<file path="src/rtl/alu_issue_seq.sv">
// Single-issue RV ALU sequencer: latches one instruction, reads a 32-entry register file,
// drives an external ALU for one cycle and holds the completion record until it is accepted.
module alu_issue_seq #(
  parameter int DATA_WIDTH = 64
) (
  input  logic                  clk,
  input  logic                  rst_n,
  input  logic                  instr_valid,
  input  logic [31:0]           instr,
  output logic                  instr_ready,
  output logic [DATA_WIDTH-1:0] alu_in1,
  output logic [DATA_WIDTH-1:0] alu_in2,
  output logic [3:0]            alu_func3,
  output logic [3:0]            alu_func7,
  input  logic [DATA_WIDTH-1:0] alu_c,
  input  logic                  alu_zero,
  input  logic                  alu_overflow,
  input  logic                  alu_sign,
  output logic                  res_valid,
  input  logic                  res_ready,
  output logic [4:0]            res_rd,
  output logic [DATA_WIDTH-1:0] res_data,
  output logic [3:0]            res_flags
);

  typedef enum logic [1:0] {
    IDLE = 2'd0,
    READ = 2'd1,
    EXEC = 2'd2,
    RESP = 2'd3
  } state_t;

  localparam logic [6:0]            OPC_OP  = 7'b0110011;
  localparam logic [6:0]            OPC_IMM = 7'b0010011;
  localparam logic [DATA_WIDTH-1:0] ZERO    = {DATA_WIDTH{1'b0}};

  state_t                  state_r;
  state_t                  state_s;
  logic [31:0]             instr_r;
  logic [DATA_WIDTH-1:0]   regs_r [32];
  logic [DATA_WIDTH-1:0]   alu_in1_r;
  logic [DATA_WIDTH-1:0]   alu_in2_r;
  logic [3:0]              alu_func3_r;
  logic [3:0]              alu_func7_r;
  logic                    illegal_r;
  logic [4:0]              res_rd_r;
  logic [DATA_WIDTH-1:0]   res_data_r;
  logic [3:0]              res_flags_r;

  logic                    accept_s;
  logic                    retire_s;
  logic [DATA_WIDTH-1:0]   rs1_val_s;
  logic [DATA_WIDTH-1:0]   rs2_val_s;
  logic [DATA_WIDTH-1:0]   imm_s;
  logic [DATA_WIDTH-1:0]   dec_in1_s;
  logic [DATA_WIDTH-1:0]   dec_in2_s;
  logic [3:0]              dec_f3_s;
  logic [3:0]              dec_f7_s;
  logic                    dec_illegal_s;

  // Ready is gated by rst_n so it is low for the whole reset cycle and high as soon as reset lifts.
  assign instr_ready = (state_r == IDLE) && rst_n;
  assign res_valid   = (state_r == RESP);
  assign accept_s    = instr_valid && instr_ready;
  assign retire_s    = (state_r == RESP) && res_ready;

  assign alu_in1   = alu_in1_r;
  assign alu_in2   = alu_in2_r;
  assign alu_func3 = alu_func3_r;
  assign alu_func7 = alu_func7_r;
  assign res_rd    = res_rd_r;
  assign res_data  = res_data_r;
  assign res_flags = res_flags_r;

  // State register
  always_ff @(posedge clk) begin
    if (!rst_n) begin
      state_r <= IDLE;
    end else begin
      state_r <= state_s;
    end
  end

  // Next-state logic
  always_comb begin
    state_s = state_r;
    case (state_r)
      IDLE: begin
        if (accept_s) state_s = READ;
        else          state_s = IDLE;
      end
      READ: state_s = EXEC;
      EXEC: state_s = RESP;
      RESP: begin
        if (res_ready) state_s = IDLE;
        else           state_s = RESP;
      end
      default: state_s = IDLE;
    endcase
  end

  // Register-file read ports and immediate extraction
  always_comb begin
    rs1_val_s = ZERO;
    rs2_val_s = ZERO;
    if (instr_r[19:15] != 5'd0) rs1_val_s = regs_r[instr_r[19:15]];
    else                        rs1_val_s = ZERO;
    if (instr_r[24:20] != 5'd0) rs2_val_s = regs_r[instr_r[24:20]];
    else                        rs2_val_s = ZERO;
    imm_s = {{(DATA_WIDTH-12){instr_r[31]}}, instr_r[31:20]};
  end

  // Decode: operands and ALU function of the latched instruction
  always_comb begin
    dec_in1_s     = ZERO;
    dec_in2_s     = ZERO;
    dec_f3_s      = 4'b0000;
    dec_f7_s      = 4'b0000;
    dec_illegal_s = 1'b0;
    case (instr_r[6:0])
      OPC_OP: begin
        dec_in1_s = rs1_val_s;
        dec_in2_s = rs2_val_s;
        dec_f3_s  = {1'b0, instr_r[14:12]};
        // instr[30] only selects sub / sra; on other funct3 codes it is ignored.
        if (instr_r[30] && ((instr_r[14:12] == 3'b000) || (instr_r[14:12] == 3'b101)))
          dec_f7_s = 4'b0100;
        else
          dec_f7_s = 4'b0000;
      end
      OPC_IMM: begin
        dec_in1_s = rs1_val_s;
        dec_in2_s = imm_s;
        dec_f3_s  = {1'b0, instr_r[14:12]};
        // Only srai uses the alternate function; addi with imm bit 10 set must still add.
        if (instr_r[30] && (instr_r[14:12] == 3'b101))
          dec_f7_s = 4'b0100;
        else
          dec_f7_s = 4'b0000;
      end
      default: begin
        dec_illegal_s = 1'b1;
      end
    endcase
  end

  // Instruction latch, ALU operand registers and completion record
  always_ff @(posedge clk) begin
    if (!rst_n) begin
      instr_r     <= 32'd0;
      alu_in1_r   <= ZERO;
      alu_in2_r   <= ZERO;
      alu_func3_r <= 4'b0000;
      alu_func7_r <= 4'b0000;
      illegal_r   <= 1'b0;
      res_rd_r    <= 5'd0;
      res_data_r  <= ZERO;
      res_flags_r <= 4'b0000;
    end else begin
      if (accept_s) begin
        instr_r <= instr;
      end
      if (state_r == READ) begin
        alu_in1_r   <= dec_in1_s;
        alu_in2_r   <= dec_in2_s;
        alu_func3_r <= dec_f3_s;
        alu_func7_r <= dec_f7_s;
        illegal_r   <= dec_illegal_s;
      end
      if (state_r == EXEC) begin
        res_rd_r <= instr_r[11:7];
        if (illegal_r) begin
          res_data_r  <= ZERO;
          res_flags_r <= 4'b1000;
        end else begin
          res_data_r  <= alu_c;
          res_flags_r <= {1'b0, alu_sign, alu_overflow, alu_zero};
        end
      end
    end
  end

  // Register file: written only when the completion record is accepted
  always_ff @(posedge clk) begin
    if (!rst_n) begin
      for (int i = 0; i < 32; i++) begin
        regs_r[i] <= ZERO;
      end
    end else if (retire_s && (res_rd_r != 5'd0) && !res_flags_r[3]) begin
      regs_r[res_rd_r] <= res_data_r;
    end
  end

endmodule

</file>
<file path="config.mk">
export PLATFORM = ihp-sg13g2
export DESIGN_NAME = alu_issue_seq
export DESIGN_NICKNAME = d
export VERILOG_FILES = /design/src/rtl/alu_issue_seq.sv
export SDC_FILE = /design/constraint.sdc
export NUM_CORES = 2
export LEC_CHECK = 0
export BUFFER_PORTS_ARGS = -buffer_cell sg13g2_buf_4
export CAP_MARGIN = 0
export CORE_MARGIN = 20
export CORE_UTILIZATION = 40
export DETAILED_ROUTE_END_ITERATION = 8
export MAX_ROUTING_LAYER = Metal4
export PLACE_DENSITY = 0.7
export SLEW_MARGIN = 0
export SYNTH_ARGS = -nofsm -noshare
export SYNTH_HDL_FRONTEND = slang
export SYNTH_SLANG_ARGS = --single-unit
</file>
<file path="constraint.sdc">
create_clock -name clk -period 1.5 [get_ports clk]
set_clock_uncertainty 0.2 [all_clocks]
set_input_delay 0.075 -clock clk [delete_from_list [all_inputs] [get_ports clk]]
set_output_delay 0.075 -clock clk [all_outputs]
set_load 0.02 [all_outputs]
</file>
==> flow_metrics.env <==
export IMPL_run_status="finished, violations left"
export IMPL_violations="fanout limit, setup timing"
export IMPL_worst_slew_margin_relative_to_its_limit_pct=81.2
export IMPL_finalHoldViolCount=0
export IMPL_postSynthAreaPerCell_sq_um=18.5
export IMPL_fillers=30264
export IMPL_worstPathArrival_ns=2.18
export IMPL_routedWlPerCell_microns=38.7
export IMPL_cts_buffers=349
export IMPL_detail_route_drc_violations=0
export IMPL_insertion_delay_ns=0.51
export IMPL_leakagePower_nw=20000
export IMPL_fin_area_sq_um=313000
export IMPL_report_final_setup_viol=2194
export IMPL_core_area_sq_um=587000
export IMPL_floorplan_initialDensity_pct=40.3
export IMPL_crit_start="state_r[1]$_SDFF_PN0_"
export IMPL_worst_slew_pin_transition_ns=0.471
export IMPL_design_die_area_sq_um=654000
export IMPL_grt_pass1_wl_microns=947000
export IMPL_max_clock_freq_mhz=499
export IMPL_drtPass1Iterations=5
export IMPL_number_of_violations_reported_at_the_end_of_detailed_routing_iteration_0=9116
export IMPL_clockRootBuffer="sg13g2_buf_16"
export IMPL_numnets_final=17611
export IMPL_drive_above_1_share_pct=16.5
export IMPL_grt_use_total_pct=17.4
export IMPL_wl_microns=680000
export IMPL_htreeDepth=6
export IMPL_die_h_microns=809
export IMPL_io_buf_count=309
export IMPL_ff2ff_path_depth=11
export IMPL_drt_metal2_wl_microns=334000
export IMPL_post_place_ws_ns=-0.644
export IMPL_ff2ff_setup_slack_ns=-0.50
export IMPL_layout_setup_ws_ns=-0.503
export IMPL_syn_inst=12785
export IMPL_fin_crit_ns=2.00
export IMPL_dr_total_vias=113138
export IMPL_yosysSeqAreaShare_pct=46.3
export IMPL_clock_tree_from_tritoncts="done"
export IMPL_core_rowCount=202
export IMPL_count_of_hold_buffers_inserted_by_post_cts_repair=204
export IMPL_synth_ff_latch_count=2234
export IMPL_synth_warnings=1
export IMPL_grt_pass1_vias=108894
export IMPL_post_layout_util_pct=53.3
export IMPL_cts_num_sinks=2234
export IMPL_antenna_found_initial=12
export IMPL_report_final_slew_viol_count=0
export IMPL_timing_critical_path_from_type="flip-flop"
export IMPL_grt_setup_unrepaired="true"
export IMPL_fanout_violations=4
export IMPL_cts_path_max_buffers=4
export IMPL_multi_input_area_sq_um=107000
export IMPL_worst_setup_path_type="reg2reg"
export IMPL_worst_setup_path_end="regs_r[8][5]$_SDFFCE_PN0P_"
export IMPL_routed_via_density=6.45
export IMPL_dpl_hpwl_microns=524000
export IMPL_grt_max_degree=17
export IMPL_setup_crit_end_kind="flip-flop"
export IMPL_post_layout_nonfiller_instances=17550
export IMPL_area_growth_synth_to_final_pct=32.3
export IMPL_worst_hold_slack_ns=0.0943
export IMPL_worstPathRequired_ns=1.67
export IMPL_vdd_drop_max_uv=49400
export IMPL_synth_cell_area_sq_um=236000
export IMPL_wl_metal3_microns=293000
export IMPL_pwr_density_cell_nw_per_um2=480
export IMPL_timing_final_crit_share_pct=134
export IMPL_clkTransAtPathRegs_ns=0.03
export IMPL_nWellTaps=0
export IMPL_hp_class="reg2reg"
export IMPL_final_setup_tns_ns=-763.68
export IMPL_wl_metal4_microns=53100
export IMPL_die_width_microns=809
export IMPL_total_power_consumption_of_the_routed_design_mw=150
export IMPL_postPlaceCellArea_sq_um=280000
export IMPL_placed_cell_count=16739
export IMPL_reg2reg_from="state_r[1]$_SDFF_PN0_"
export IMPL_gr_total_overflow=0
export IMPL_layout_area_seq_sq_um=109000
export IMPL_routabilityCongestion=0.628
export IMPL_peak_fanout_along_the_critical_path=7
export IMPL_ioPinCount=314
export IMPL_drv_cap=0
export IMPL_final_antenna_net_count=0
export IMPL_r2r_end="regs_r[8][5]$_SDFFCE_PN0P_"
export IMPL_synth_cell_type_count=37
==> worst max-delay path: stages (launching register included) <==
cell and delay [ns]:
sg13g2_dfrbpq_2 0.18, sg13g2_nand4_1 0.29, sg13g2_buf_4 0.18, sg13g2_or4_1 0.18, sg13g2_buf_8 0.10, sg13g2_nor4_2 0.19
sg13g2_buf_8 0.17, sg13g2_buf_16 0.10, sg13g2_buf_1 0.09, sg13g2_buf_8 0.08, sg13g2_nand2_1 0.07, sg13g2_o21ai_1 0.05
==> cells in the final DEF, fill, tap and decap left out, drive strengths merged, types with 188 or more instances in the layout <==
master	n
dlygate4sd3	204
a21oi	188
inv	262
mux4	983
nor2	249
dfrbpq	2234
o21ai	2211
buf	3797
nand2	3981
tiehi	2234
mux2	288
==> synth_stat cells (all sizes together) <==
master / n / area share [%]
a21oi: 188 / 0.72
nor3: 93 / 0.37
nand2: 3981 / 12
or2: 76 / 0.29
nor4: 60 / 0.33
and3: 17 / 0.091
a22oi: 82 / 0.38
nand2b: 74 / 0.29
tielo: 1 / 0.0031
and4: 2 / 0.012
buf: 1476 / 8.6
tiehi: 1 / 0.0031
and2: 70 / 0.27
mux2: 288 / 2.2
a221oi: 112 / 0.69
nand4: 62 / 0.29
mux4: 983 / 16
inv: 259 / 0.60
a21o: 72 / 0.39
nor2: 249 / 0.77
o21ai: 2211 / 8.5
or4: 8 / 0.049
or3: 4 / 0.021
nor2b: 82 / 0.31
dfrbpq: 2234 / 46
nand3: 100 / 0.38
==> sequential cells by signal (all words and copies together) (netlist names), named ones only <==
signal,count
alu_func3,3
alu_func7,1
alu_in1,64
alu_in2,64
illegal_r,1
instr_r,32
regs_r,1984
res_data,64
res_flags,4
res_rd,5
state_r,2
==> cell families after synthesis <==
group | synth area share [%]
other | 0.00614
muxes | 18.1
and+or+nand+nor | 15.8
AOI/OAI and AO/OA | 10.7
DFF | 46.3
buffers and inverters | 9.18
==> worst min path at each step <==
stage / from / to / slack, ns / cells after the start
after global placement: alu_in1[33]$_SDFFE_PN0P_ / alu_in1[33]$_SDFFE_PN0P_ / 0.08 / 2
after CTS: res_ready / regs_r[4][62]$_SDFFCE_PN0P_ / -0.05 / 8
final: alu_in1[29]$_SDFFE_PN0P_ / alu_in1[29]$_SDFFE_PN0P_ / 0.09 / 2
after detailed placement: alu_in1[29]$_SDFFE_PN0P_ / alu_in1[29]$_SDFFE_PN0P_ / 0.08 / 2
after floorplan: res_ready / state_r[1]$_SDFF_PN0_ / -0.05 / 1
after global routing: res_ready / regs_r[28][62]$_SDFFCE_PN0P_ / 0.003 / 9
==> final cells by class <==
type                            instances  share of cell area [%]
Antenna cell                            1                 0.00174
Clock buffer                          389                    5.64
Clock inverter                          3                 0.00696
Inverter                              259                   0.453
Multi-Input combinational cell       8814                    34.1
Sequential cell                      2234                    35.0
Tie cell                             2238                    5.19
Timing Repair Buffer                 3612                    19.6
==> report_power, final <==
group	switching, mW	internal [mW]	total [mW]
Sequential	0.358	81.1	81.5
Combinational	5.29	5.65	10.9
Clock	19.9	37.6	57.6
==> timing repair <==
item / CTS / global route
pin swaps: 46 / 14
hold endpoints to repair: 306 / 1
setup buffers: 124 / 99
resized for setup: 500 / 476
endpoints found under the setup margin: 2181 / 2275
==> layer usage <==
layer	track usage (%)	vias to the layer above	share of wire, %
Metal1	-	54407	-
Metal2	30.4	53184	49
Metal3	20.0	5547	43
Metal4	1.20	0	7.8
Metal5	-	-	0
Note: power is estimated with default switching activity, not from simulation.
